### config.mk
export PLATFORM = ihp-sg13g2
export DESIGN_NAME = vc_output_ctrl
export DESIGN_NICKNAME = d
export VERILOG_FILES = /design/src/rtl/router_pkg.sv /design/src/rtl/rr_arb_n.sv /design/src/rtl/vc_output_ctrl.sv
export SDC_FILE = /design/constraint.sdc
export NUM_CORES = 1
export LEC_CHECK = 0
export BUFFER_PORTS_ARGS = -buffer_cell sg13g2_buf_2
export CORE_MARGIN = 20
export CORE_UTILIZATION = 50
export DETAILED_ROUTE_END_ITERATION = 10
export GPL_TIMING_DRIVEN = 0
export PLACE_DENSITY = 0.77
export RECOVER_POWER = 50
export SYNTH_ARGS = -nofsm -noshare
export SYNTH_HDL_FRONTEND = slang
export SYNTH_SLANG_ARGS = --single-unit
### constraint.sdc
create_clock -name clk -period 1.78 [get_ports clk]
set_clock_uncertainty 0.05 [all_clocks]
set_input_delay 0.267 -clock clk [delete_from_list [all_inputs] [get_ports clk]]
set_output_delay 0.267 -clock clk [all_outputs]
set_load 0.02 [all_outputs]
### src/rtl/router_pkg.sv
// Shared router definitions: flit width, virtual-channel identifiers and flit type.
package router_pkg;

  localparam int   FLIT_W  = 64;
  localparam logic VC_EVEN = 1'b0;
  localparam logic VC_ODD  = 1'b1;

  typedef logic [FLIT_W-1:0] flit_t;

endpackage

### src/rtl/rr_arb_n.sv
// Combinational round-robin arbiter: the search starts at ptr_i and wraps.
// It produces a one-hot grant, an any-grant flag and the encoded winner index.
module rr_arb_n #(
  parameter  int NUM_IN = 4,
  localparam int PTR_W  = (NUM_IN > 1) ? $clog2(NUM_IN) : 1
) (
  input  logic [NUM_IN-1:0] req_i,
  input  logic [PTR_W-1:0]  ptr_i,
  output logic [NUM_IN-1:0] gnt_o,
  output logic              any_o,
  output logic [PTR_W-1:0]  idx_o
);

  logic             found;
  logic [PTR_W-1:0] cand;

  always_comb begin
    gnt_o = '0;
    idx_o = '0;
    found = 1'b0;
    cand  = '0;
    for (int k = 0; k < NUM_IN; k++) begin
      cand = PTR_W'((int'(ptr_i) + k) % NUM_IN);
      if (!found && req_i[cand]) begin
        found       = 1'b1;
        gnt_o[cand] = 1'b1;
        idx_o       = cand;
      end
    end
    any_o = found;
  end

endmodule

### src/rtl/vc_output_ctrl.sv
// Output-port controller with two single-entry VC buffers. On each phase the buffer for
// VC p is loaded from the inputs while the buffer for VC ~p is drained onto the link.
module vc_output_ctrl
  import router_pkg::*;
#(
  parameter int NUM_IN = 4,
  parameter int DATA_W = FLIT_W
) (
  input  logic                     clk,
  input  logic                     reset,
  input  logic                     polarity,
  input  logic [NUM_IN-1:0]        req_even,
  input  logic [NUM_IN-1:0]        req_odd,
  input  logic [NUM_IN*DATA_W-1:0] data_in,
  output logic [NUM_IN-1:0]        clear,
  input  logic                     ro,
  output logic                     so,
  output logic [DATA_W-1:0]        data_out,
  output logic [1:0]               empty
);

  localparam int PTR_W = (NUM_IN > 1) ? $clog2(NUM_IN) : 1;

  logic [1:0]             full_q, full_d;
  logic [1:0][PTR_W-1:0]  ptr_q, ptr_d;
  logic [1:0][DATA_W-1:0] vbuf_q, vbuf_d;
  logic                   so_q, so_d;
  logic [DATA_W-1:0]      dout_q, dout_d;

  logic                   ph_int, ph_ext;
  logic [NUM_IN-1:0]      req_sel, gnt;
  logic                   any_req;
  logic [PTR_W-1:0]       gnt_idx, ptr_nxt;
  logic [DATA_W-1:0]      sel_flit;
  logic                   load_en, drain_en;

  assign ph_int  = polarity;
  assign ph_ext  = ~polarity;
  assign req_sel = (polarity == VC_ODD) ? req_odd : req_even;

  rr_arb_n #(.NUM_IN(NUM_IN)) u_arb (
    .req_i (req_sel),
    .ptr_i (ptr_q[ph_int]),
    .gnt_o (gnt),
    .any_o (any_req),
    .idx_o (gnt_idx)
  );

  // Gating with reset keeps clear quiet while the block is held in reset.
  assign load_en  = reset & ~full_q[ph_int] & any_req;
  assign drain_en = full_q[ph_ext] & ro;
  assign clear    = load_en ? gnt : '0;

  always_comb begin
    sel_flit = '0;
    for (int i = 0; i < NUM_IN; i++) begin
      if (gnt[i]) sel_flit = data_in[i*DATA_W +: DATA_W];
    end
  end

  always_comb begin
    if (int'(gnt_idx) == NUM_IN - 1) ptr_nxt = '0;
    else                             ptr_nxt = gnt_idx + PTR_W'(1);
  end

  always_comb begin
    full_d = full_q;
    ptr_d  = ptr_q;
    vbuf_d = vbuf_q;
    dout_d = dout_q;
    so_d   = drain_en;
    if (load_en) begin
      vbuf_d[ph_int] = sel_flit;
      full_d[ph_int] = 1'b1;
      ptr_d[ph_int]  = ptr_nxt;
    end
    if (drain_en) begin
      dout_d         = vbuf_q[ph_ext];
      full_d[ph_ext] = 1'b0;
    end
  end

  always_ff @(posedge clk) begin
    if (!reset) begin
      full_q <= '0;
      ptr_q  <= '0;
      vbuf_q <= '0;
      so_q   <= 1'b0;
      dout_q <= '0;
    end else begin
      full_q <= full_d;
      ptr_q  <= ptr_d;
      vbuf_q <= vbuf_d;
      so_q   <= so_d;
      dout_q <= dout_d;
    end
  end

  assign so       = so_q;
  assign data_out = dout_q;
  assign empty    = ~full_q;

endmodule

# ---- After elaboration in Yosys (flattened, before gate mapping)
# Cells that the tools add are included.
dict set report op_classes {
  add_sub_neg 4
  n_mul 0
  div 0
  magnitude_cmp 12
  n_eq_ne 1
  n_shift 0
  muxes 55
  bitwise 12
  reduce_logical 12
}
# operator n
set ops {}
lappend ops {{$mux 64} 7}
lappend ops {{$bwmux 128} 1}
lappend ops {{$demux 64 s1} 1}
lappend ops {{$mux 4} 6}
lappend ops {{$mux 2} 10}
lappend ops {{$mux 1} 18}
lappend ops {{$lt 2x3->1 const B} 4}
lappend ops {{$or 4x4->4} 3}
lappend ops {{$logic_and 1x1->1} 9}
lappend ops {{$bmux 1 s2} 4}
lappend ops {{$demux 1 s2} 4}
lappend ops {{$ge 2x1->1 const B} 4}
lappend ops {{$add 2x1->2 const B} 2}
lappend ops {{$add 2x2->2 const B} 2}
lappend ops {{$bwmux 4} 1}
lappend ops {{$lt 1x2->1 const B} 2}
lappend ops {{$not 2->2} 2}
lappend ops {{$and 1x1->1} 3}
lappend ops {{$logic_not 1->1} 3}
lappend ops {{$and 2x2->2} 1}
lappend ops {{$demux 1 s1} 2}
lappend ops {{$demux 2 s1} 1}
lappend ops {{$eq 2x1->1 const B} 1}
lappend ops {{$ge 1x1->1 const B} 2}
lappend ops {{2 further kinds} 3}
dict set report totals {
  reg_bits 199
  latchBits 0
  ram_bits 0
  romBits 0
  in_bits 268
  output_inout_bits 71
  elab_cells 103
  n_memories 0
}

# ---- Longest topological paths before layout
# Gate-level depths: netlist of run 1.
dict set report depth {
  depth_word 19
  mapped_depth 11
  mapped_depth_nobuf 6
}

# ---- Modules after synthesis
# From an unflattened synthesis of run 1, not the netlist that was laid out.
dict set report hier_totals {
  hier_cells 1154
  area_unflattened_um2 20411.4
}
# mod n_inst cells_each area_each_um2 seq_area_each_um2
set by_module_without_submodules {}
lappend by_module_without_submodules {vc_output_ctrl 1 1123 20108.4 9748.8}
lappend by_module_without_submodules {rr_arb_n 1 31 303.0 0.0}

# ---- Worst setup path before layout of run 1
# Ideal clock, no wire load.
dict set report synth_path {
  path_kind {input port to output port}
  startpoint {in polarity}
  endpoint {out clear[3]}
  arrival_ns 1.244
  required_time_ns 1.463
  path_slack_ns 0.219
  stages 9
  path_buffers 4
  cell_sequence {buf_16 > mux2_1 > buf_4 > nand2b_2 > a21oi_2 > nor3_2 > buf_8 > buf_4 > nor2b_1}
}
dict set report synth_via {
  elab_chain_len 16
  elab_cells_between_ends 57
  cone_classes {add/sub (3); order compare (8); mux (30); bitwise (6); reduce/logical (10)}
}
# item line_no
set synth_lines {}
lappend synth_lines {{from (decl)} vc_output_ctrl.sv:11} ;# input logic polarity,
lappend synth_lines {{parallel branches: the longest is 15 deep, another holds $lt 2x3->1} -}
lappend synth_lines {{$mux 4 (*)} vc_output_ctrl.sv:52} ;# assign clear = load_en ? gnt : '0;
lappend synth_lines {{to (decl)} vc_output_ctrl.sv:15} ;# output logic [NUM_IN-1:0] clear,
# Mark *: on every way between the ends. The select of a mux whose other input is x is not followed.

# ---- Worst setup path in the final report of run 1
dict set report layout_path {
  startpoint {reg ptr_q[0] (netlist name)}
  endpoint {out clear[3]}
}
dict set report layout_via {
  elab_chain_len 16
  elab_cells_between_ends 52
  cone_classes {add/sub (3); order compare (8); mux (27); bitwise (4); reduce/logical (10)}
}
# item line_no
set layout_lines {}
lappend layout_lines {{from (decl)} vc_output_ctrl.sv:25} ;# logic [1:0][PTR_W-1:0] ptr_q, ptr_d;
lappend layout_lines {{from (signal assigned)} vc_output_ctrl.sv:92} ;# ptr_q <= ptr_d;
lappend layout_lines {{$mux 2 (implied by the code) (*) (2 in series)} vc_output_ctrl.sv:43} ;# .ptr_i (ptr_q[ph_int]),
lappend layout_lines {{parallel branches: the longest is 13 deep, another holds $lt 2x3->1} -}
lappend layout_lines {{$mux 4 (*)} vc_output_ctrl.sv:52}
# Marked as above.

==> results of run 1 <==
==> power by group through the flow <==
| stage | logic, W | clock network [W] | registers (W) |
|---|---|---|---|
| after global placement | 0.00179 | 0 | 0.00658 |
| after floorplan | 0.00112 | 0 | 0.00661 |
| after global routing | 0.00233 | 0.00430 | 0.00656 |
| after detailed placement | 0.00197 | 0 | 0.00659 |
| after CTS | 0.00205 | 0.00411 | 0.00654 |
| final | 0.00216 | 0.00411 | 0.00654 |
==> worst max-delay path by stage <==
stage | to | slack [ps] | depth (start not counted) | start
global placement | clear[2] | -240 | 7 | polarity
floorplan | clear[3] | 220 | 9 | polarity
CTS | clear[1] | -200 | 11 | ptr_q[3]
global route | clear[3] | -200 | 11 | ptr_q[0]
detailed placement | vbuf_q[3] | -920 | 13 | polarity
finish | clear[3] | -90 | 11 | ptr_q[0]
==> worst max-delay path, cell delays in order, from the launching register on <==
cell,delay [ps]
dfrbpq_1,180
mux2_1,120
buf_8,80
nand2b_2,90
a21oi_2,60
nor3_2,130
buf_8,110
buf_16,70
buf_16,60
buf_16,60
nor2b_2,120
buf_8,90
==> cell families (layout without fill, tap and decap cells) <==
family / Yosys count / after routing / synth area share, %
AOI/OAI and AO/OA: 536 / 536 / 27.9
buffers and inverters: 200 / 751 / 10.7
DFF: 199 / 199 / 46.0
other: 1 / 199 / 0.0343
xor gates and xnor gates: 1 / 1 / 0.0685
muxes: 69 / 69 / 5.91
and+or+nand+nor: 231 / 231 / 9.38
==> registers in the layout, summed over array words and instances (netlist names) <==
| name | count |
|---|---|
| data_out | 64 |
| full_q | 2 |
| ptr_q | 4 |
| vbuf_q | 128 |
| so | 1 |
==> area by class of cell <==
| cell class | instances | area [um2] | area share (%) |
|---|---|---|---|
| clock inverters | 7 | 38.1 | 0.132 |
| clock buffers | 49 | 1500 | 5.20 |
| multi-input cells | 837 | 9220 | 31.9 |
| plain buffers | 131 | 1980 | 6.83 |
| repair buffers | 496 | 4620 | 16.0 |
| inverters | 68 | 372 | 1.29 |
| flip-flops and latches | 199 | 9750 | 33.7 |
| tie cells | 199 | 1440 | 4.99 |
==> stage by stage <==
| step | utilization, % | total power, W | instance area [um2] |
|---|---|---|---|
| 2_1_floorplan | - | 0.00773 | 22600 |
| 3_3_place_gp | 62.4 | 0.00837 | 25700 |
| 3_5_place_dp | 64.5 | 0.00856 | 26600 |
| 4_1_cts | 69.3 | 0.0127 | 28500 |
| 5_1_grt | 70.3 | 0.0132 | 28900 |
| 6_report | 70.3 | 0.0128 | 28900 |
==> synth_stat cells, drive strengths merged <==
cell type,number
nor2b,5
xnor2,1
mux2,69
nand3,2
nor2,77
nor3,132
inv,68
or4,1
and3,1
or3,1
a22oi,2
nand2b,3
a21o,1
dfrbpq,199
nand2,3
a221oi,67
and2,4
nand4,1
tiehi,1
buf,132
a21oi,329
and4,1
o21ai,137
==> repair_timing <==
item,in CTS,in global routing
endpoints found under the setup margin,133,146
gates cloned,0,0
setup buffers,14,29
pin swaps,11,15
hold endpoints to repair,0,0
gates resized for setup,67,70
==> metal layers <==
| layer | share of wire [%] | global-route usage [%] | wire, um |
|---|---|---|---|
| Metal5 | 0.042 | 0 | 28 |
| Metal4 | 5.1 | 0.604 | 3370 |
| Metal3 | 44 | 22.1 | 28800 |
| Metal2 | 51 | 35.0 | 33700 |
==> flow_summary.yaml, run 1 <==
global_route:
  grt_pass1_wl_um: 95500
  first_global_vias: 12200
  grt_max_degree: 17
  grt_usage_pct: 14.1
  antenna_found_initial: 0
  grt_overflow: 0
clock_tree:
  cts_buffer_depth: 3
  cts_tree: "done"
  root_buffer: "buf_8"
  clk_latency_ps: 380
  cts_sinks: 199
  cts_buffers: 49
  holdBufCountCts: 0
  h-tree-depth: 5
  clkTransAtPathRegs_ps: 30
worst_setup_path:
  rr_worst_depth: 8
  arrival_ps: 1550
  critical_path_required_ps: 1460
  r2r_slack_ps: 0
  cp-start-kind: "flop"
  critPathKind: "flop to output port"
  r2r_end: "data_out[6]"
  crit_fanout: 6
  r2r_start: "full_q[1]"
  endpoint_kind: "output port"
cells_and_area:
  final_common_cell: "buf_2"
  diodes: 0
  final_cell_mix: "buf_2 (343), buf_1 (208), a21oi_1 (205)"
  drive_gt1_share_pct: 30.7
  nets: 2249
  syn_to_final_growth_pct: 36.5
  fin_cells: 1986
  n_fill_cell: 1959
status:
  status: "finished, violations left"
  violations: "fanout limit, setup timing"
placement:
  gp_congestion: 0.614
  dp.cells: 1892
  port_buffers: 335
  place_hpwl_um: 53200
  dp_slack_ps: -916
sta:
  min_period_ps: 1870
  fin_setup_tns_ps: -133
  hold_viol: 0
  setup_ws_ps: -91.4
  maxSlewHeadroom_pct: 86.7
  worst_slew_pin_slew_ps: 335
  rsz0062_at_grt: "true"
  slew_violations: 0
  setup_violations: 4
  timing.hold.ws_ps: 51.1
  drv_fanout: 1
  max_clock_freq_mhz: 534
  fin_crit_sh_pct: 105
pwr:
  internal-power_w: 0.0101
  seqPwrFrac_pct: 51.1
  switching_share_pct: 21.3
  ir_worst_vdd_v: 0.00689
  p_per_area_mw_per_mm2: 443
  pwr-share-comb_pct: 16.9
  clockPowerShare_pct: 32.0
  p_switching_w: 0.00273
  cellLeakagePower_nw: 986
logic_synthesis:
  synth.area.top_cells: "dfrbpq_1 (46%), a21oi_1 (8.8%), a21oi_2 (8.5%)"
  synth.avg_cell_area_um2: 17.1
  synth_top_area_cell: "dfrbpq_1"
  syn_inst: 1237
  synth-seq-area-share_pct: 46.0
  synth_area_mm2: 0.0212
  ys_types: 32
  synth-seq-cells: 199
  synth.top_cell.area_share_pct: 46.0
  yosysWarnings: 1
drt:
  ant_nets: 0
  routed_wl_um: 65900
  drt_iter0_drc: 792
  wl_per_cell_um: 33.2
  firstDrtPassIters: 4
  via_count: 12000
  drc: 0
  via_per_inst: 6.06
floorplanning:
  die_w_um: 246
  tap_cells: 0
  start_util_pct: 51.5
  coreArea_mm2: 0.0412
  die_h_um: 246
  io_pins: 339
  dieArea_mm2: 0.0604
  rows: 53
hold_path:
  whs_path_depth: 3
  hold_end: "vbuf_q[42]"
  hold_path.startpoint: "data_in[170]"
  hold_path_class: "primary input to flop"
job:
  cap_violations: 0
(Power assumes the default switching activity.)
==> run 2: changes to the inputs <==
CORE_UTILIZATION = 39   (was 50)
PLACE_DENSITY = 0.67   (was 0.77)
==> flow_summary.yaml, run 2 (same netlist as run 1, synthesis figures left out) <==
status:
  status: "finished, violations left"
  violations: "fanout limit, setup timing"
worst_setup_path:
  rr_worst_depth: 8
  crit_top_cell: "buf_8"
  critical_path_required_ps: 1460
  crit_fanout: 4
  r2r_end: "data_out[5]"
  worstPathCellList: "mux2_2, buf_8, nand2b_1, a221oi_1, buf_2, buf_8, buf_16, nor2b_2, buf_8"
  r2r_start: "full_q[1]"
  cp-start-kind: "flop"
  cpPeakStageDelay_ps: 190
  critPathKind: "flop to output port"
  arrival_ps: 1540
  r2r_slack_ps: -40
  endpoint_kind: "output port"
  crit_slowest_cell: "dfrbpq_2"
sta:
  setup_ws_ps: -75.6
  rsz0062_at_grt: "true"
  drv_fanout: 1
  min_period_ps: 1860
  fin_crit_sh_pct: 104
  slew_violations: 0
  maxSlewHeadroom_pct: 84.4
  setup_violations: 25
  max_clock_freq_mhz: 539
  worst_slew_pin_slew_ps: 391
  hold_viol: 0
cells_and_area:
  top_register: "vbuf_q"
  syn_to_final_growth_pct: 38.8
  drive_gt1_share_pct: 32.0
  fin_cells: 2008
  final_common_cell: "buf_2"
  final_cell_mix: "buf_2 (348), buf_1 (214), tiehi (199)"
  largest_reg_flops: 128
  diodes: 0
  nets: 2271
  final_cell_area_mm2: 0.0294
clock_tree:
  clkTransAtPathRegs_ps: 30
  cts_buffer_depth: 3
  root_buffer: "buf_8"
  cts_tree: "done"
  cts_buffers: 49
  clk_latency_ps: 380
  h-tree-depth: 5
  cts_sinks: 199
  holdBufCountCts: 0
floorplanning:
  tap_cells: 0
  rows: 60
  coreArea_mm2: 0.0528
  start_util_pct: 40.1
  die_h_um: 273
  io_pins: 339
  die_w_um: 273
  dieArea_mm2: 0.0746
global_route:
  grt_usage_pct: 12.0
  grt_util_metal3_pct: 19.6
  metal2_usage_pct: 28.9
  antenna_found_initial: 0
  grt_pass1_wl_um: 98900
  first_global_vias: 12300
  use_metal4_pct: 0.638
  grt_max_degree: 17
  grt_overflow: 0
  busiest_layer: "Metal2"
drt:
  via_per_inst: 5.93
  ant_nets: 0
  via_count: 11900
  firstDrtPassIters: 5
  drc: 0
  drt_iter0_drc: 691
  wl_metal2_um: 35600
  routed-wl-metal3_um: 31200
  routed_wl_um: 69800
  wl_per_cell_um: 34.8
  wl_metal4_um: 3020
hold_path:
  hold_end: "vbuf_q[6]"
  whs_path_depth: 3
  hold_path.startpoint: "data_in[134]"
  hold_path_class: "primary input to flop"
placement:
  place_hpwl_um: 55800
  gp_congestion: 0.594
  dp.cells: 1892
  port_buffers: 335
  place_area_mm2: 0.0266
pwr:
  ir_worst_vdd_v: 0.0128
  cellLeakagePower_nw: 1660
  p_per_area_mw_per_mm2: 443
job:
  cap_violations: 0
[run 2: cell types whose count changed in the layout (fill, tap and decap cells not counted), sizes merged]
cell / change
buf: +22
[run 2: per-stage QoR]
step | total power (W) | hold WS (ps) | utilization (%) | worst slack [ps] | TNS [ps]
2_1_floorplan | 0.00773 | 240 | - | 219 | 0
3_3_place_gp | 0.00842 | 229 | 48.6 | -298 | -1100
3_5_place_dp | 0.00860 | 231 | 50.3 | -974 | -126020
4_1_cts | 0.0130 | 22.6 | 55.3 | -212 | -935
5_1_grt | 0.0134 | 16.6 | 55.7 | -203 | -10630
6_report | 0.0130 | 52.1 | 55.7 | -75.6 | -306
[run 2: worst max path at each step]
stage | start | to | slack (ps) | cells past startpoint
floorplan | polarity | clear[3] | 220 | 9
global placement | polarity | clear[2] | -300 | 7
detailed placement | polarity | vbuf_q[60] | -970 | 13
CTS | ptr_q[3] | clear[1] | -210 | 11
global route | ptr_q[3] | clear[1] | -200 | 9
finish | ptr_q[3] | clear[1] | -80 | 9
[run 2: repair_timing]
item	in CTS	in global routing
resized for setup	119	62
hold endpoints to repair	0	0
pin swaps	21	40
setup buffers	45	30
setup endpoints to repair	140	142
[run 2: layout make-up]
class                   count  area (um2)
plain buffers             128        1950
clock buffers              49        1500
clock inverters             7        38.1
fillers                  2996       23400
inverters                  68         372
multi-input cells         837        9320
flip-flops and latches    199        9750
tie cells                 199        1440
repair buffers            521        5030
[run 2: layer usage]
| metal | part of all wire [%] | vias up |
|---|---|---|
| Metal4 | 4.3 | 4 |
| Metal3 | 45 | 370 |
| Metal5 | 0.084 | - |
| Metal1 | - | 5978 |
| Metal2 | 51 | 5550 |
[run 2: where the power goes]
part | switching (W) | internal, W
Clock | 0.00150 | 0.00268
Combinational | 0.00125 | 0.00104
Sequential | 0.0000998 | 0.00644
Total | 0.00286 | 0.0102
[run 2: worst max-delay path: cells and delay by family, from the launching register on]
family	cells	cell delay [ps]
muxes	1	160
AOI/OAI and AO/OA	1	130
buffers and inverters	5	490
and+or+nand+nor	2	190
DFF	1	190
